The PDK used here is ASAP7 with modified .lib files: the timing, capacitance and power values were changed, while the .lef, .gds and wire RC files are unchanged. All results below are for the modified .lib, and differ from what the original PDK gives.

`src/rtl/multicycle_ctrl_if.sv`:
```
// Control bus between the multicycle MIPS controller and its datapath.
// The controller drives the enables; the datapath returns opcode, ALU zero and memory ready.
interface multicycle_ctrl_if #(
  parameter int FETCH_BEATS = 4
);
  logic [5:0]             op;
  logic                   zero;
  logic                   memready;
  logic                   memread;
  logic                   memwrite;
  logic                   iord;
  logic                   alusrca;
  logic [1:0]             alusrcb;
  logic [1:0]             aluop;
  logic [1:0]             pcsource;
  logic                   pcen;
  logic                   regwrite;
  logic [1:0]             regdst;
  logic [1:0]             wdsel;
  logic [FETCH_BEATS-1:0] irwrite;
  logic                   illop;

  modport master (
    input  op, zero, memready,
    output memread, memwrite, iord, alusrca, alusrcb, aluop, pcsource,
           pcen, regwrite, regdst, wdsel, irwrite, illop
  );

  modport slave (
    output op, zero, memready,
    input  memread, memwrite, iord, alusrca, alusrcb, aluop, pcsource,
           pcen, regwrite, regdst, wdsel, irwrite, illop
  );
endinterface

```
`src/rtl/multicycle_ctrl.sv`:
```
// Multicycle mini-MIPS main controller: multi-beat byte fetch, decode and datapath sequencing,
// with memory-ready wait states on fetch, load and store. Outputs are combinational.
module multicycle_ctrl #(
  parameter int FETCH_BEATS = 4
) (
  input  logic            clk,
  input  logic            reset,
  multicycle_ctrl_if.master bus
);

  localparam int BW = (FETCH_BEATS > 1) ? $clog2(FETCH_BEATS) : 1;
  localparam logic [BW-1:0] LAST_BEAT = BW'(FETCH_BEATS - 1);

  localparam logic [5:0] OP_LB    = 6'b100000;
  localparam logic [5:0] OP_SB    = 6'b101000;
  localparam logic [5:0] OP_RTYPE = 6'b000000;
  localparam logic [5:0] OP_BEQ   = 6'b000100;
  localparam logic [5:0] OP_BNE   = 6'b000101;
  localparam logic [5:0] OP_J     = 6'b000010;
  localparam logic [5:0] OP_JAL   = 6'b000011;
  localparam logic [5:0] OP_ADDI  = 6'b001000;

  typedef enum logic [3:0] {
    S_FETCH   = 4'd0,
    S_DECODE  = 4'd1,
    S_MEMADR  = 4'd2,
    S_LBRD    = 4'd3,
    S_LBWR    = 4'd4,
    S_SBWR    = 4'd5,
    S_RTYPEEX = 4'd6,
    S_RTYPEWR = 4'd7,
    S_BEQEX   = 4'd8,
    S_BNEEX   = 4'd9,
    S_JEX     = 4'd10,
    S_JALEX   = 4'd11,
    S_ADDIEX  = 4'd12,
    S_ADDIWR  = 4'd13
  } state_t;

  state_t                 state_q, state_d;
  logic [BW-1:0]          beat_q, beat_d;

  logic                   memread_s, memwrite_s, iord_s, alusrca_s;
  logic [1:0]             alusrcb_s, aluop_s, pcsource_s, regdst_s, wdsel_s;
  logic                   regwrite_s, illop_s;
  logic                   pcwrite_s, beqcond_s, bnecond_s, irload_s;
  logic [FETCH_BEATS-1:0] irwrite_s;

  // State and fetch-beat registers with synchronous active-low reset.
  always_ff @(posedge clk) begin
    if (!reset) begin
      state_q <= S_FETCH;
      beat_q  <= {BW{1'b0}};
    end else begin
      state_q <= state_d;
      beat_q  <= beat_d;
    end
  end

  // Next-state and per-state datapath controls.
  always_comb begin
    state_d    = state_q;
    beat_d     = beat_q;
    memread_s  = 1'b0;
    memwrite_s = 1'b0;
    iord_s     = 1'b0;
    alusrca_s  = 1'b0;
    alusrcb_s  = 2'b00;
    aluop_s    = 2'b00;
    pcsource_s = 2'b00;
    regwrite_s = 1'b0;
    regdst_s   = 2'b00;
    wdsel_s    = 2'b00;
    illop_s    = 1'b0;
    pcwrite_s  = 1'b0;
    beqcond_s  = 1'b0;
    bnecond_s  = 1'b0;
    irload_s   = 1'b0;

    case (state_q)
      S_FETCH: begin
        memread_s = 1'b1;
        alusrcb_s = 2'b01;
        if (bus.memready) begin
          irload_s  = 1'b1;
          pcwrite_s = 1'b1;
          if (beat_q == LAST_BEAT) begin
            beat_d  = {BW{1'b0}};
            state_d = S_DECODE;
          end else begin
            beat_d  = beat_q + BW'(1'b1);
          end
        end else begin
          irload_s  = 1'b0;
        end
      end
      S_DECODE: begin
        alusrcb_s = 2'b11;
        case (bus.op)
          OP_LB, OP_SB: state_d = S_MEMADR;
          OP_RTYPE:     state_d = S_RTYPEEX;
          OP_BEQ:       state_d = S_BEQEX;
          OP_BNE:       state_d = S_BNEEX;
          OP_J:         state_d = S_JEX;
          OP_JAL:       state_d = S_JALEX;
          OP_ADDI:      state_d = S_ADDIEX;
          default: begin
            illop_s = 1'b1;
            state_d = S_FETCH;
          end
        endcase
      end
      S_MEMADR: begin
        alusrca_s = 1'b1;
        alusrcb_s = 2'b10;
        if (bus.op == OP_SB) begin
          state_d = S_SBWR;
        end else begin
          state_d = S_LBRD;
        end
      end
      S_LBRD: begin
        memread_s = 1'b1;
        iord_s    = 1'b1;
        if (bus.memready) begin
          state_d = S_LBWR;
        end else begin
          state_d = S_LBRD;
        end
      end
      S_LBWR: begin
        regwrite_s = 1'b1;
        wdsel_s    = 2'b01;
        state_d    = S_FETCH;
      end
      S_SBWR: begin
        // Strobe is held through wait cycles until memory acknowledges.
        memwrite_s = 1'b1;
        iord_s     = 1'b1;
        if (bus.memready) begin
          state_d = S_FETCH;
        end else begin
          state_d = S_SBWR;
        end
      end
      S_RTYPEEX: begin
        alusrca_s = 1'b1;
        aluop_s   = 2'b10;
        state_d   = S_RTYPEWR;
      end
      S_RTYPEWR: begin
        regwrite_s = 1'b1;
        regdst_s   = 2'b01;
        state_d    = S_FETCH;
      end
      S_BEQEX: begin
        alusrca_s  = 1'b1;
        aluop_s    = 2'b01;
        pcsource_s = 2'b01;
        beqcond_s  = 1'b1;
        state_d    = S_FETCH;
      end
      S_BNEEX: begin
        alusrca_s  = 1'b1;
        aluop_s    = 2'b01;
        pcsource_s = 2'b01;
        bnecond_s  = 1'b1;
        state_d    = S_FETCH;
      end
      S_JEX: begin
        pcwrite_s  = 1'b1;
        pcsource_s = 2'b10;
        state_d    = S_FETCH;
      end
      S_JALEX: begin
        // PC already points past this instruction, so r31 takes the link value on the jump edge.
        pcwrite_s  = 1'b1;
        pcsource_s = 2'b10;
        regwrite_s = 1'b1;
        regdst_s   = 2'b10;
        wdsel_s    = 2'b10;
        state_d    = S_FETCH;
      end
      S_ADDIEX: begin
        alusrca_s = 1'b1;
        alusrcb_s = 2'b10;
        state_d   = S_ADDIWR;
      end
      S_ADDIWR: begin
        regwrite_s = 1'b1;
        state_d    = S_FETCH;
      end
      default: begin
        state_d = S_FETCH;
        beat_d  = {BW{1'b0}};
      end
    endcase
  end

  // One-hot instruction-byte load enable for the current fetch beat.
  always_comb begin
    irwrite_s = {FETCH_BEATS{1'b0}};
    for (int i = 0; i < FETCH_BEATS; i++) begin
      irwrite_s[i] = irload_s & (beat_q == BW'(i));
    end
  end

  // Drive the bus; every output is held low while reset is asserted.
  always_comb begin
    bus.memread  = reset & memread_s;
    bus.memwrite = reset & memwrite_s;
    bus.iord     = reset & iord_s;
    bus.alusrca  = reset & alusrca_s;
    bus.alusrcb  = reset ? alusrcb_s  : 2'b00;
    bus.aluop    = reset ? aluop_s    : 2'b00;
    bus.pcsource = reset ? pcsource_s : 2'b00;
    bus.pcen     = reset & (pcwrite_s | (beqcond_s & bus.zero) | (bnecond_s & ~bus.zero));
    bus.regwrite = reset & regwrite_s;
    bus.regdst   = reset ? regdst_s   : 2'b00;
    bus.wdsel    = reset ? wdsel_s    : 2'b00;
    bus.irwrite  = reset ? irwrite_s  : {FETCH_BEATS{1'b0}};
    bus.illop    = reset & illop_s;
  end

endmodule
```
`src/flat_wrapper.sv`:
```
// flat-port wrapper written by rule: the top's interface ports become plain ports
module multicycle_ctrl_flat 
#(
  parameter int FETCH_BEATS = 4
)
  (clk, reset, bus_op, bus_zero, bus_memready, bus_memread, bus_memwrite, bus_iord, bus_alusrca, bus_alusrcb, bus_aluop, bus_pcsource, bus_pcen, bus_regwrite, bus_regdst, bus_wdsel, bus_irwrite, bus_illop);
  multicycle_ctrl_if #(.FETCH_BEATS(FETCH_BEATS)) bus_i ();
  input  logic clk;
  input  logic reset;
  input wire logic [$bits(bus_i.op)-1:0] bus_op;
  input wire logic [$bits(bus_i.zero)-1:0] bus_zero;
  input wire logic [$bits(bus_i.memready)-1:0] bus_memready;
  output wire logic [$bits(bus_i.memread)-1:0] bus_memread;
  output wire logic [$bits(bus_i.memwrite)-1:0] bus_memwrite;
  output wire logic [$bits(bus_i.iord)-1:0] bus_iord;
  output wire logic [$bits(bus_i.alusrca)-1:0] bus_alusrca;
  output wire logic [$bits(bus_i.alusrcb)-1:0] bus_alusrcb;
  output wire logic [$bits(bus_i.aluop)-1:0] bus_aluop;
  output wire logic [$bits(bus_i.pcsource)-1:0] bus_pcsource;
  output wire logic [$bits(bus_i.pcen)-1:0] bus_pcen;
  output wire logic [$bits(bus_i.regwrite)-1:0] bus_regwrite;
  output wire logic [$bits(bus_i.regdst)-1:0] bus_regdst;
  output wire logic [$bits(bus_i.wdsel)-1:0] bus_wdsel;
  output wire logic [$bits(bus_i.irwrite)-1:0] bus_irwrite;
  output wire logic [$bits(bus_i.illop)-1:0] bus_illop;
  assign bus_i.op = bus_op;
  assign bus_i.zero = bus_zero;
  assign bus_i.memready = bus_memready;
  assign bus_memread = bus_i.memread;
  assign bus_memwrite = bus_i.memwrite;
  assign bus_iord = bus_i.iord;
  assign bus_alusrca = bus_i.alusrca;
  assign bus_alusrcb = bus_i.alusrcb;
  assign bus_aluop = bus_i.aluop;
  assign bus_pcsource = bus_i.pcsource;
  assign bus_pcen = bus_i.pcen;
  assign bus_regwrite = bus_i.regwrite;
  assign bus_regdst = bus_i.regdst;
  assign bus_wdsel = bus_i.wdsel;
  assign bus_irwrite = bus_i.irwrite;
  assign bus_illop = bus_i.illop;
  multicycle_ctrl #(.FETCH_BEATS(FETCH_BEATS)) u_core (.clk(clk), .reset(reset), .bus(bus_i));
endmodule
```
`config.mk`:
```
export PLATFORM = asap7
export DESIGN_NAME = multicycle_ctrl_flat
export DESIGN_NICKNAME = d
export VERILOG_FILES = /design/src/rtl/multicycle_ctrl_if.sv /design/src/rtl/multicycle_ctrl.sv /design/src/flat_wrapper.sv
export SDC_FILE = /design/constraint.sdc
export NUM_CORES = 1
export LEC_CHECK = 0
export ABC_AREA = 1
export ABC_CLOCK_PERIOD_IN_PS = 600
export BUFFER_PORTS_ARGS = -buffer_cell BUFx3_ASAP7_75t_R
export CAP_MARGIN = 40
export CORE_MARGIN = 3
export CORE_UTILIZATION = 24
export CORNER = WC
export CTS_CLUSTER_SIZE = 25
export DETAILED_ROUTE_END_ITERATION = 7
export GPL_TIMING_DRIVEN = 0
export MAX_ROUTING_LAYER = M5
export PLACE_DENSITY_LB_ADDON = 0.05
export REMOVE_ABC_BUFFERS = 1
export SETUP_SLACK_MARGIN = 30.0
export SYNTH_ARGS = -nofsm -noshare
export SYNTH_HDL_FRONTEND = slang
export SYNTH_SLANG_ARGS = --single-unit
export TNS_END_PERCENT = 10
export WC_NLDM_LIB_FILES = /design/modified/asap7sc7p5t_AO_RVT_SS_nldm_211120.lib /design/modified/asap7sc7p5t_INVBUF_RVT_SS_nldm_220122.lib /design/modified/asap7sc7p5t_OA_RVT_SS_nldm_211120.lib /design/modified/asap7sc7p5t_SIMPLE_RVT_SS_nldm_211120.lib /design/modified/asap7sc7p5t_SEQ_RVT_SS_nldm_220123.lib
```
`constraint.sdc`:
```
# times in ps, capacitances in fF
create_clock -name clk -period 600 [get_ports clk]
set_input_delay 90 -clock clk [delete_from_list [all_inputs] [get_ports clk]]
set_output_delay 90 -clock clk [all_outputs]
set_load 5 [all_outputs]
```
`asap7_excerpts/config.mk`:
```
# Excerpt of asap7/config.mk
# The design's config.mk overrides what is set with ?=.
export DONT_USE_CELLS          = *x1p*_ASAP7* *xp*_ASAP7*
export DONT_USE_CELLS          += SDF* ICG*
export PLACE_DENSITY ?= 0.60
export MIN_ROUTING_LAYER       ?= M2
export MIN_CLK_ROUTING_LAYER   ?= M4
export MAX_ROUTING_LAYER       ?= M7
```
`asap7_excerpts/tech.lef`:
```
# Excerpt of asap7/lef/asap7_tech_1x_201209.lef
LAYER M2
  TYPE ROUTING ;
  DIRECTION HORIZONTAL ;
  WIDTH 0.018 ;
  PITCH 0.045 0.036 ;
END M2
LAYER M3
  TYPE ROUTING ;
  DIRECTION VERTICAL ;
  PITCH 0.036 ;
  WIDTH 0.018 ;
END M3
LAYER M4
  TYPE ROUTING ;
  DIRECTION HORIZONTAL ;
  PITCH 0.048 ;
  WIDTH 0.024 ;
END M4
LAYER M5
  TYPE ROUTING ;
  DIRECTION VERTICAL ;
  PITCH 0.048 ;
  WIDTH 0.024 ;
END M5
LAYER M6
  TYPE ROUTING ;
  DIRECTION HORIZONTAL ;
  PITCH 0.064 ;
  WIDTH 0.032 ;
END M6
LAYER M7
  TYPE ROUTING ;
  DIRECTION VERTICAL ;
  PITCH 0.064 ;
  WIDTH 0.032 ;
  TYPE ROUTING ;
  DIRECTION VERTICAL ;
END M7
# Excerpt of asap7/lef/asap7sc7p5t_28_R_1x_220121a.lef
SITE asap7sc7p5t
  CLASS CORE ;
  SIZE 0.054 BY 0.270 ;
END asap7sc7p5t
```
`asap7_excerpts/setRC.tcl`:
```
# Excerpt of asap7/setRC.tcl
# kohm/um and fF/um, for estimates until the routed wires are extracted.
set_layer_rc -layer M2 -resistance 4.62311E-02 -capacitance 1.84542E-01
set_layer_rc -layer M3 -resistance 3.63251E-02 -capacitance 1.53955E-01
set_layer_rc -layer M4 -resistance 2.03083E-02 -capacitance 1.89434E-01
set_layer_rc -layer M5 -resistance 1.93005E-02 -capacitance 1.71593E-01
set_layer_rc -layer M6 -resistance 1.18619E-02 -capacitance 1.76146E-01
set_layer_rc -layer M7 -resistance 1.25311E-02 -capacitance 1.47030E-01
set_wire_rc -signal -resistance 3.23151E-02 -capacitance 1.73323E-01
set_wire_rc -clock -resistance 5.13971E-02 -capacitance 1.44549E-01
```
`asap7_excerpts/modified/cells.lib`:
```
/* modified .lib: these are not the original PDK's values */
/* An excerpt, not the whole library; the values are the modified ones that the flow read. It holds,
   for a selection of cell families, the type with the most total area after synthesis (run 1). It
   also covers part of the worst setup path after layout (run 1). Some of that path's arcs have
   their delay table, with only the index points near the path's slews and loads. The other tables
   are samples, cut to their first index points. All files have the units and conditions of the
   first. Everything else is left out. */
/* /design/modified/asap7sc7p5t_AO_RVT_SS_nldm_211120.lib (modified) */
library (asap7sc7p5t_AO_RVT_SS_nldm_211120) {
  delay_model : table_lookup;
  capacitive_load_unit (1,ff);
  leakage_power_unit : "1pW";
  time_unit : "1ps";
  voltage_unit : "1V";
  nom_voltage : 0.63;
  lu_table_template (delay_template_7x7_x1) {
    variable_1 : input_net_transition;
    variable_2 : total_output_net_capacitance;
  }
  power_lut_template (power_template_7x7_x1) {
    variable_1 : input_transition_time;
    variable_2 : total_output_net_capacitance;
  }
  cell (AOI21x1_ASAP7_75t_R) {
    area : 0.11664;
    leakage_power () {
      value : 795.859;
    }
    pin (Y) {
      direction : output;
      function : "(!A1 * !B) + (!A2 * !B)";
      timing () {
        related_pin : "A1";
        timing_sense : negative_unate;
        timing_type : combinational;
        cell_rise (delay_template_7x7_x1) {
          index_1 ("5, 10");
          index_2 ("0.36, 0.72, 1.44");
          values ( \
            "13.249, 15.953, 21.1594", \
            "14.5567, 17.2805, 22.5622" \
          );
        }
      }
      internal_power () {
        related_pin : "B";
        when : "(!A1 * !A2)";
        rise_power (power_template_7x7_x1) {
          index_1 ("5, 10, 20");
          index_2 ("0.36, 0.72, 1.44");
          values ( \
            "0.182593, 0.184829, 0.187004", \
            "0.179447, 0.180632, 0.18371", \
            "0.175815, 0.176982, 0.178342" \
          );
        }
      }
    }
    pin (A1) {
      direction : input;
      capacitance : 1.00886;
      rise_capacitance : 1.00039;
      fall_capacitance : 1.00886;
    }
    pin (A2) {
      direction : input;
      capacitance : 0.867645;
      rise_capacitance : 0.867645;
      fall_capacitance : 0.865441;
    }
    pin (B) {
      direction : input;
      capacitance : 1.04502;
      rise_capacitance : 1.04502;
      fall_capacitance : 1.04296;
    }
  }
}
/* /design/modified/asap7sc7p5t_INVBUF_RVT_SS_nldm_220122.lib (modified) */
library (asap7sc7p5t_INVBUF_RVT_SS_nldm_211120) {
  lu_table_template (delay_template_7x7_x1) {
    variable_1 : input_net_transition;
    variable_2 : total_output_net_capacitance;
  }
  cell (BUFx2_ASAP7_75t_R) {
    area : 0.0729;
    leakage_power () {
      value : 1150.4;
    }
    pin (Y) {
      direction : output;
      function : "A";
    }
    pin (A) {
      direction : input;
      capacitance : 0.531825;
      rise_capacitance : 0.531825;
      fall_capacitance : 0.531694;
    }
  }
  cell (BUFx6f_ASAP7_75t_R) {
    area : 0.1458;
    pin (Y) {
      direction : output;
      function : "A";
      timing () {
        related_pin : "A";
        timing_sense : positive_unate;
        timing_type : combinational;
        cell_fall (delay_template_7x7_x1) {
          index_1 ("20, 40, 80");
          index_2 ("2.88, 5.76");
          values ( \
            "40.3315, 45.0695", \
            "49.9643, 54.7347", \
            "64.149, 69.278" \
          );
        }
      }
    }
    pin (A) {
      direction : input;
      capacitance : 1.1752;
      rise_capacitance : 1.1752;
      fall_capacitance : 1.17392;
    }
  }
  cell (INVx1_ASAP7_75t_R) {
    area : 0.04374;
    leakage_power () {
      value : 346.507;
    }
    pin (Y) {
      direction : output;
      function : "!A";
      timing () {
        related_pin : "A";
        timing_sense : negative_unate;
        timing_type : combinational;
        cell_rise (delay_template_7x7_x1) {
          index_1 ("5, 10, 20");
          index_2 ("0.72, 1.44");
          values ( \
            "11.5258, 16.963", \
            "13.5784, 19.0531", \
            "17.6436, 23.2334" \
          );
        }
      }
    }
    pin (A) {
      direction : input;
      capacitance : 0.532465;
      rise_capacitance : 0.532465;
      fall_capacitance : 0.531863;
    }
  }
}
/* /design/modified/asap7sc7p5t_OA_RVT_SS_nldm_211120.lib (modified) */
library (asap7sc7p5t_OA_RVT_SS_nldm_211120) {
  lu_table_template (delay_template_7x7_x1) {
    variable_1 : input_net_transition;
    variable_2 : total_output_net_capacitance;
  }
  cell (OAI21x1_ASAP7_75t_R) {
    area : 0.11664;
    leakage_power () {
      value : 763.684;
    }
    pin (Y) {
      direction : output;
      function : "(!A1 * !A2) + (!B)";
      timing () {
        related_pin : "A2";
        timing_sense : negative_unate;
        timing_type : combinational;
        cell_fall (delay_template_7x7_x1) {
          index_1 ("20, 40, 80");
          index_2 ("0.72, 1.44");
          values ( \
            "16.8602, 20.6225", \
            "21.3406, 25.6839", \
            "27.8369, 33.4934" \
          );
        }
      }
    }
    pin (A1) {
      direction : input;
      capacitance : 0.874004;
      rise_capacitance : 0.874004;
      fall_capacitance : 0.865708;
    }
    pin (A2) {
      direction : input;
      capacitance : 0.743212;
      rise_capacitance : 0.743212;
      fall_capacitance : 0.741624;
    }
    pin (B) {
      direction : input;
      capacitance : 0.992426;
      rise_capacitance : 0.991644;
      fall_capacitance : 0.992426;
    }
  }
}
/* /design/modified/asap7sc7p5t_SIMPLE_RVT_SS_nldm_211120.lib (modified) */
library (asap7sc7p5t_SIMPLE_RVT_SS_nldm_211120) {
  lu_table_template (delay_template_7x7_x1) {
    variable_1 : input_net_transition;
    variable_2 : total_output_net_capacitance;
  }
  power_lut_template (power_template_7x7_x1) {
    variable_1 : input_transition_time;
    variable_2 : total_output_net_capacitance;
  }
  cell (AND3x1_ASAP7_75t_R) {
    area : 0.08748;
    leakage_power () {
      value : 753.9;
    }
    pin (Y) {
      direction : output;
      function : "(A * B * C)";
      timing () {
        related_pin : "A";
        timing_sense : positive_unate;
        timing_type : combinational;
        cell_rise (delay_template_7x7_x1) {
          index_1 ("5, 10, 20");
          index_2 ("0.72, 1.44, 2.88");
          values ( \
            "47.25, 55.8454, 70.7573", \
            "49.0335, 57.5783, 72.5328", \
            "53.1218, 61.6917, 76.6357" \
          );
        }
      }
    }
    pin (A) {
      direction : input;
      capacitance : 0.515748;
      rise_capacitance : 0.514223;
      fall_capacitance : 0.515748;
    }
    pin (B) {
      direction : input;
      capacitance : 0.480465;
      rise_capacitance : 0.480465;
      fall_capacitance : 0.471865;
    }
    pin (C) {
      direction : input;
      capacitance : 0.479722;
      rise_capacitance : 0.479722;
      fall_capacitance : 0.46946;
    }
  }
  cell (NAND2x1_ASAP7_75t_R) {
    area : 0.08748;
    leakage_power () {
      value : 591.542;
    }
    pin (Y) {
      direction : output;
      function : "(!A) + (!B)";
      timing () {
        related_pin : "A";
        timing_sense : negative_unate;
        timing_type : combinational;
        cell_rise (delay_template_7x7_x1) {
          index_1 ("40, 80");
          index_2 ("0.72, 1.44");
          values ( \
            "40.3005, 48.4889", \
            "54.4136, 65.5897" \
          );
        }
      }
    }
    pin (A) {
      direction : input;
      capacitance : 0.795413;
      rise_capacitance : 0.795413;
      fall_capacitance : 0.767481;
    }
    pin (B) {
      direction : input;
      capacitance : 0.795022;
      rise_capacitance : 0.794943;
      fall_capacitance : 0.795022;
    }
  }
  cell (NOR2x1_ASAP7_75t_R) {
    area : 0.08748;
    leakage_power () {
      value : 892.67;
    }
    pin (Y) {
      direction : output;
      function : "(!A * !B)";
      internal_power () {
        related_pin : "B";
        rise_power (power_template_7x7_x1) {
          index_1 ("5, 10, 20");
          index_2 ("0.72, 1.44");
          values ( \
            "0.166529, 0.168952", \
            "0.162064, 0.164971", \
            "0.158462, 0.160827" \
          );
        }
      }
    }
    pin (A) {
      direction : input;
      capacitance : 0.808576;
      rise_capacitance : 0.785259;
      fall_capacitance : 0.808576;
    }
    pin (B) {
      direction : input;
      capacitance : 0.821862;
      rise_capacitance : 0.821862;
      fall_capacitance : 0.820381;
    }
  }
  cell (NOR2x2_ASAP7_75t_R) {
    area : 0.1458;
    pin (Y) {
      direction : output;
      function : "(!A * !B)";
      timing () {
        related_pin : "A";
        timing_sense : negative_unate;
        timing_type : combinational;
        cell_fall (delay_template_7x7_x1) {
          index_1 ("10, 20, 40, 80");
          index_2 ("2.88, 5.76");
          values ( \
            "22.3451, 31.573", \
            "27.1237, 36.337", \
            "36.3999, 46.2665", \
            "49.9111, 63.2913" \
          );
        }
      }
    }
    pin (A) {
      direction : input;
      capacitance : 1.55671;
      rise_capacitance : 1.51234;
      fall_capacitance : 1.55671;
    }
    pin (B) {
      direction : input;
      capacitance : 1.65741;
      rise_capacitance : 1.65741;
      fall_capacitance : 1.65524;
    }
  }
  cell (XNOR2x2_ASAP7_75t_R) {
    area : 0.16038;
    leakage_power () {
      value : 1869.58;
    }
    pin (Y) {
      direction : output;
      function : "(A * B) + (!A * !B)";
      timing () {
        related_pin : "A";
        timing_sense : positive_unate;
        timing_type : combinational;
        when : "B";
        cell_rise (delay_template_7x7_x1) {
          index_1 ("5, 10, 20");
          index_2 ("1.44, 2.88");
          values ( \
            "32.5482, 38.5549", \
            "33.8989, 39.9078", \
            "36.5612, 42.5591" \
          );
        }
      }
    }
    pin (A) {
      direction : input;
      capacitance : 0.640556;
      rise_capacitance : 0.639978;
      fall_capacitance : 0.640556;
    }
    pin (B) {
      direction : input;
      capacitance : 0.609742;
      rise_capacitance : 0.609742;
      fall_capacitance : 0.54929;
    }
  }
}
/* /design/modified/asap7sc7p5t_SEQ_RVT_SS_nldm_220123.lib (modified) */
library (asap7sc7p5t_SEQ_RVT_SS_nldm_220123) {
  lu_table_template (delay_template_7x7) {
    variable_1 : input_net_transition;
    variable_2 : total_output_net_capacitance;
  }
  power_lut_template (passive_power_template_7x1) {
    variable_1 : input_transition_time;
  }
  cell (DFFHQNx1_ASAP7_75t_R) {
    area : 0.2916;
    leakage_power () {
      value : 2077.84;
    }
    pin (QN) {
      direction : output;
      function : "IQN";
      timing () {
        related_pin : "CLK";
        timing_sense : non_unate;
        timing_type : rising_edge;
        cell_fall (delay_template_7x7) {
          index_1 ("20, 40");
          index_2 ("1.44, 2.88, 5.76");
          values ( \
            "95.0807, 110.124, 132.035", \
            "102.932, 117.98, 139.894" \
          );
        }
      }
    }
    pin (CLK) {
      direction : input;
      capacitance : 0.442172;
      rise_capacitance : 0.442101;
      fall_capacitance : 0.442172;
      internal_power () {
        when : "(!D * !QN)";
        fall_power (passive_power_template_7x1) {
          index_1 ("5, 10, 20");
          values ( \
            "0.487406, 0.485135, 0.48071" \
          );
        }
      }
    }
    pin (D) {
      direction : input;
      capacitance : 0.519479;
      rise_capacitance : 0.519479;
      fall_capacitance : 0.51347;
    }
    ff (IQN,IQNN) {
      clocked_on : "CLK";
      next_state : "!D";
    }
  }
}
```
The following results are with the modified .lib, not the original.
Cells and area after synthesis (run 1), for the excerpt's cell types
{ "synth_cell_usage": {"columns": ["cell", "n", "area_um2"], "rows": [
  ["NOR2x1", 25, 2.187],
  ["DFFHQNx1", 6, 1.750],
  ["AOI21x1", 11, 1.283],
  ["NAND2x1", 12, 1.050],
  ["OAI21x1", 9, 1.050],
  ["AND3x1", 7, 0.612],
  ["NOR2x2", 4, 0.583],
  ["INVx1", 9, 0.394],
  ["BUFx2", 5, 0.364],
  ["XNOR2x2", 1, 0.160],
  ["types not in the excerpt (14)", 31, 3.426],
  ["all cells", 120, 12.860]
]} }

Worst setup path after layout (run 1), arc by arc
With extracted wires. A load is pins plus wire; the timer also models wire resistance, so a delay can differ from the table's value at that load.
{ "layout_launch": {"path_type": "register -> output", "launch_clk_at_ps": 77.0} }
{ "layout_path_arcs": {"columns": ["cell", "pins", "edge_in_out", "input_wire_delay_ps", "in_slew_ps", "output_load_fF", "cell_delay_ps", "t_out_ps"], "rows": [
  ["DFFHQNx1", "CLK->QN", "rise->fall", 0.0, 28.3, 4.60, 126.3, 203.3],
  ["NAND2x2", "A->Y", "fall->rise", 0.3, 85.3, 4.39, 76.5, 280.1],
  ["BUFx6f", "A->Y", "rise->rise", 0.3, 86.8, 2.45, 59.4, 339.8],
  ["NOR2x2", "A->Y", "rise->fall", 0.4, 21.4, 4.19, 31.8, 371.9],
  ["NAND2x1", "A->Y", "fall->rise", 0.4, 40.5, 0.79, 41.3, 413.6],
  ["OAI21x1", "A2->Y", "rise->fall", 0.1, 44.1, 1.24, 25.2, 438.9],
  ["BUFx6f", "A->Y", "fall->fall", 0.1, 45.8, 5.22, 55.6, 494.6]
]} }
{ "layout_capture": {"t_arrival_ps": 495.4, "t_required_ps": 510.0, "setup_slack_ps": 14.6} }

The following results are with the modified .lib, not the original.
==> reports/qor.csv, run 1 <==
stage;metric;value;unit
power;Worst VDD drop;0.000384;V
setup_path;Worst Path Max Fanout;6;
power;Clk pwr share;0.193;
die;overall die width;13.3;um
hold_path;Hold Path Class;in -> reg;
clock_tree;CTS tree;done;
die;Die Span Y;13.3;um
die;DIE AREA;177;sq um
die;core area;51.2;sq um
global_route;first-pass GRT wire length;549;um
layout;fin cells;212;
timing;RSZ-0062 raised after global routing;true;
setup_path;CP Class;reg -> out;
timing;slew margin rel.;0.493;
die;Std-Cell Rows;26;
timing;Tmin final;585;ps
timing;Final setup viols;0;
power;net switching power;0.0138;mW
layout;nets;172;
route;final antenna-violating net count;0;
placed_design;DPL Wire Length;302;um
synth;Main synth FF type;DFFHQNx1;
clock_tree;CTS Root Cell;BUFx2;
layout;most frequent cells in the layout;BUFx3 (28), NOR2x1 (23), BUFx2 (12), AOI21x1 (11), NAND2x1 (10);
layout;share of cells above drive strength 1;0.450;
layout;area added between synthesis and finish;42.3;%
route;wire per inst;1.63;um
die;I/O Pins;31;
synth;asr flop ratio synth;0;
run;max-cap viol count;0;
synth;Yosys cell types;24;
timing;Hold Vio Cnt, Final;0;
synth;share of the synthesized area in the top cell type;0.170;
setup_path;Startpoint Class;flip-flop;
clock_tree;total CTS buffers;3;
clock_tree;Bufs on Longest Clock Path;2;
layout;Core Util, Final;0.358;
route;1st-pass router iterations;2;
timing;pin slew with the least headroom to its limit;162;ps
hold_path;hold_sp;bus_op[3];
timing;Clock Skew;3.41;ps
synth;Post-Syn Area;12.9;sq um
timing;period utilisation layout;0.976;
setup_path;Setup crit end kind;primary output;
power;Int Pwr;0.0216;mW
setup_path;crit path DAT;495;ps
power;Pwr Density;1940;nW/um^2
synth;synthesized flop and latch total;6;
global_route;number of global-route vias before repair;1084;
global_route;pin count of the biggest net entering global routing;17;
power;combinational power share;0.472;
setup_path;internal reg-to-reg setup slack;63;ps
synth;area leader, netlist;NOR2x1;
status;status;complete, no violations;
route;Via-to-Cell Ratio;5.13;
synth;Yosys warning total;1;
clock_tree;CTS sink cnt;6;
power;Sw Ratio;0.388;
setup_path;Critical path origin;u_core.state_q[2];
placed_design;Routability Congestion;0.536;
synth;ranking of synthesized cells by area;NOR2x1 (17%), DFFHQNx1 (14%), AOI21x1 (10%);
timing;final hold slack;78.7;ps
clock_tree;CTS H-tree depth;1;
route;Vias;1088;
power;Flop pwr share;0.336;
layout;Fill cells;280;
route;DR iter-0 viols;11;
synth;average cell area after synthesis;0.107;sq um
placed_design;I/O Buffers;30;
setup_path;r2r startpoint;u_core.state_q[2];
die;initial core utilization;0.251;
clock_tree;worst skew pair latency;77;ps
placed_design;Inst Count DP;197;
layout;number of diodes;0;
synth;sequential area share after synthesis;0.136;
power;Leak Pwr;156;nW
synth;Mapped Cells;120;
global_route;total congestion overflow;0;
timing;Peak Freq;1710;MHz
setup_path;CP required;510;ps
route;final WL;346;um
route;Remaining DRCs;0;
layout;commonest non-fill, non-tap cell in the layout;BUFx3;
clock_tree;clock slew at reported path FFs;28;ps
timing;final slew viol count;0;
global_route;All-Layer GR Usage;0.0317;
[kinds of logic (layout without fill, tap and decap cells)]
family / count (synthesis) / count (layout) / synth area share
flip-flops: 6 / 6 / 0.136
AND/OR/NAND/NOR: 60 / 60 / 0.466
buffers and inverters: 20 / 60 / 0.0907
AO/OA/AOI/OAI: 32 / 32 / 0.282
XOR/XNOR: 2 / 2 / 0.0249
[Yosys cell counts, types with 2 or more instances]
master    number
INVx2          4
AND3x1         7
AOI21x1       11
AND4x1         4
OA21x2         4
AOI22x1        2
NOR2x2         4
AO21x1         4
NOR2x1        25
BUFx2          5
NAND3x1        2
NAND2x1       12
OAI21x1        9
INVx1          9
NAND2x2        4
DFFHQNx1       6
[routing by layer]
layer	up-vias	wire (um)	track usage
M1	474	-	-
M2	553	133	0.0484
M3	45	151	0.0439
M4	16	44	0.0202
M5	0	16	0.00743
M6	0	0	-
M7	-	0	-
[stage by stage]
stage | setup WS, ps | total power, mW | instance area [sq um] | setup TNS, ps
final | 14.6 | 0.0355 | 18.3 | 0
after CTS | 11.1 | 0.0352 | 17.8 | 0
after floorplan | 89.2 | 0.0232 | 12.5 | 0
after global routing | -10.5 | 0.0375 | 18.3 | -16.7
after global placement | 37.7 | 0.0275 | 16.6 | 0
after detailed placement | 39.0 | 0.0276 | 16.6 | 0
[repair_timing]
item | in CTS | in global routing
gates resized for setup | 4 | 7
hold buffers | 0 | 0
pin swaps | 5 | 7
setup buffers | 9 | 3
endpoints found under the setup margin | 16 | 15
[critical path: stages (launching register included)]
cell and delay, ps:
DFFHQNx1 126, NAND2x2 77, BUFx6f 59, NOR2x2 32, NAND2x1 41, OAI21x1 25
BUFx6f 56
[power groups by stage]
stage	Sequential [mW]	Combinational [mW]	Clock [mW]
final	0.0119	0.0168	0.00684
after global routing	0.0120	0.0178	0.00768
after global placement	0.0124	0.0151	0
after CTS	0.0119	0.0161	0.00720
after floorplan	0.0123	0.0109	0
after detailed placement	0.0124	0.0152	0
[sequential cells by signal, summed over array words and instances, names as in the netlist]
register and cells:
u_core.beat_q 2, u_core.state_q 4
[worst paths after layout]
kind | end | cells after the start
max reg2reg | u_core.beat_q[0] | 8
min | u_core.state_q[1] | 4
min reg2reg | u_core.beat_q[1] | 1
max | bus_pcen | 6
[layout make-up]
| type | instances | area (sq um) | share of cell area |
|---|---|---|---|
| well taps | 52 | 1.52 | 0.0829 |
| multi-input cells | 94 | 10.2 | 0.556 |
| flip-flops and latches | 6 | 1.76 | 0.0964 |
| inverters | 15 | 0.816 | 0.0446 |
| clock buffers | 3 | 0.219 | 0.0120 |
| repair buffers | 42 | 3.81 | 0.208 |
(Power assumes the default switching activity.)
==> inputs of run 2 (changes only) <==
--- a/config.mk
+++ b/config.mk
@@ -5,7 +5,6 @@
 export SDC_FILE = /design/constraint.sdc
 export NUM_CORES = 1
 export LEC_CHECK = 0
-export ABC_AREA = 1
 export ABC_CLOCK_PERIOD_IN_PS = 600
 export BUFFER_PORTS_ARGS = -buffer_cell BUFx3_ASAP7_75t_R
 export CAP_MARGIN = 40
The following results are with the modified .lib, not the original.
==> run 2 against run 1 <==
Net effect:
- sequential cell count is the same
- cell area shrank 8.0%
- global-route usage grew 0.29 points
- sequential power shrank 9%
- register-to-register slack gained 100 ps
- synthesized cell count shrank 10%
- maximum frequency shrank 0.86%
- via count grew 5.8%
- cell count shrank 8.0%
- worst hold slack gained 19 ps
- sequential share of layout area grew 1.1 points
- clock power shrank 3.5%
- critical endpoint is now bus_illop
- largest cell class unchanged
- largest power group is now sequential cells
==> reports/qor.csv, run 2 <==
stage;metric;value;unit
clock_tree;worst skew pair latency;76;ps
route;Remaining DRCs;0;
placed_design;I/O Buffers;30;
synth;Main synth FF type;DFFHQNx1;
route;final antenna-violating net count;0;
placed_design;Inst Count DP;176;
die;I/O Pins;31;
timing;final slew viol count;0;
synth;ranking of synthesized cells by area;DFFHQNx1 (16%), AND3x1 (10%), AND4x1 (8.1%);
synth;Mapped Cells;108;
layout;commonest non-fill, non-tap cell in the layout;BUFx3;
route;DR iter-0 viols;4;
global_route;total congestion overflow;0;
timing;Final setup viols;0;
route;Vias;1151;
layout;nets;159;
power;Worst VDD drop;0.000403;V
synth;synthesized flop and latch total;6;
placed_design;Routability Congestion;0.536;
layout;Most flops, register;u_core.state_q;
synth;commonest cells in the netlist;AND3x1 (13), INVx1 (13), AND4x1 (9), BUFx2 (9);
layout;number of diodes;0;
clock_tree;CTS sink cnt;6;
hold_path;Hold Path Class;in -> reg;
timing;RSZ-0062 raised after global routing;true;
setup_path;crit path DAT;500;ps
layout;most frequent cells in the layout;BUFx3 (25), AND3x1 (13), BUFx2 (13), INVx1 (12), BUFx6f (10);
global_route;first-pass GRT wire length;563;um
clock_tree;CTS tree;done;
timing;pin slew with the least headroom to its limit;91.6;ps
synth;sequential area share after synthesis;0.155;
die;initial core utilization;0.256;
route;Via-to-Cell Ratio;5.90;
clock_tree;CTS Root Cell;BUFx2;
timing;Clock Skew;3.62;ps
die;core area;44.1;sq um
setup_path;Worst Path Max Fanout;6;
synth;Yosys cell types;29;
synth;share of the synthesized area in the top cell type;0.155;
clock_tree;clock slew at reported path FFs;26;ps
synth;Post-Syn Area;11.3;sq um
die;overall die width;12.9;um
die;Std-Cell Rows;24;
setup_path;CP required;510;ps
run;max-cap viol count;0;
synth;asr flop ratio synth;0;
timing;period utilisation layout;0.984;
power;total power;0.0250;mW
timing;Peak Freq;1690;MHz
layout;Largest register FFs;4;
die;Die Span Y;12.9;um
layout;Core Util, Final;0.382;
route;M3 Wirelength;172;um
route;final WL;373;um
synth;Yosys warning total;1;
route;M4 WL;34;um
clock_tree;total CTS buffers;3;
route;1st-pass router iterations;4;
setup_path;CP Class;reg -> out;
setup_path;critical path cell sequence;BUFx6f, AND3x1, AND2x2, AND4x1, BUFx3;
layout;share of cells above drive strength 1;0.585;
status;status;complete, no violations;
setup_path;slowest CP cell;DFFHQNx2;
setup_path;internal reg-to-reg setup slack;165;ps
timing;slew margin rel.;0.714;
setup_path;Setup crit end kind;primary output;
route;M2 Wirelength;139;um
layout;Largest regs;u_core.state_q: 4 flops, u_core.beat_q: 2 flops;
global_route;All-Layer GR Usage;0.0347;
placed_design;DPL Wire Length;280;um
setup_path;CP peak stage delay;121;ps
setup_path;Startpoint Class;flip-flop;
layout;fin cells;195;
timing;Hold Vio Cnt, Final;0;
synth;area leader, netlist;DFFHQNx1;
die;DIE AREA;165;sq um
global_route;number of global-route vias before repair;1090;
layout;area added between synthesis and finish;49.1;%
clock_tree;CTS H-tree depth;1;
clock_tree;Bufs on Longest Clock Path;2;
route;wire per inst;1.91;um
timing;setup_tns;0;ps
timing;Tmin final;590;ps
power;Leak Pwr;163;nW
global_route;pin count of the biggest net entering global routing;16;
power;Pwr Density;1490;nW/um^2
synth;average cell area after synthesis;0.104;sq um
[run 2: cell types whose count changed after synthesis, moves of 5 or more]
cell	change
AND4x1	+5
NOR2x1	-21
AND3x1	+6
OAI21x1	-9
AND2x2	+7
NAND2x1	-9
AOI21x1	-9
[run 2: stage by stage]
stage	instance area, sq um	hold slack [ps]	setup slack, ps
2_1_floorplan	10.5	111	4.11
3_3_place_gp	14.6	175	-65.5
3_5_place_dp	14.6	173	-57.3
4_1_cts	16.5	96.0	11.3
5_1_grt	16.8	93.0	-11.1
6_report	16.8	97.5	9.58
[run 2: what timing repair did]
item,CTS,global route
hold endpoints to repair,0,0
endpoints found under the setup margin,22,16
hold buffers,0,0
resized for setup,15,10
pin swaps,3,5
setup buffers,15,1
[run 2: cell families after synthesis]
kind of cell	Yosys count	share of synthesized area
compound gates	26	0.252
xor+xnor	5	0.0711
buf+inv	24	0.121
flops	6	0.155
simple gates	47	0.401
[run 2: final timing paths]
check / end / cells past startpoint / start
setup / recovery: bus_illop / 5 / u_core.state_q[2]
hold / removal: u_core.state_q[2] / 3 / bus_op[5]
setup reg to reg: u_core.beat_q[0] / 5 / u_core.state_q[2]
hold reg to reg: u_core.beat_q[1] / 2 / u_core.beat_q[0]
[run 2: routing by layer]
metal | global-route usage | vias up | share of wire
M3 | 0.0516 | 53 | 0.46
M4 | 0.0151 | 19 | 0.091
M1 | - | 464 | -
M5 | 0.0132 | 0 | 0.072
M7 | - | - | 0
M6 | - | 0 | 0
M2 | 0.0504 | 615 | 0.37
[run 2: final cells by class]
type / count / area, sq um
fill: 263 / 27.3
timing repair buffer: 46 / 4.49
sequential: 6 / 1.81
inverter: 14 / 0.642
tap: 48 / 1.40
clock buffer: 3 / 0.219
multi-input combinational: 78 / 8.27
[run 2: power by group]
| group | leakage, nW | switching [mW] | internal (mW) |
|---|---|---|---|
| logic | 150 | 0.00358 | 0.00389 |
| clock network | 1.73 | 0.00319 | 0.00340 |
| registers | 11.4 | 0.000337 | 0.0104 |
| total | 163 | 0.00711 | 0.0177 |
[run 2: critical path, delay by kind of cell, from the launching register on]
family        cells  cell delay, ps
buf+inv           2             116
flops             1             121
simple gates      3             184
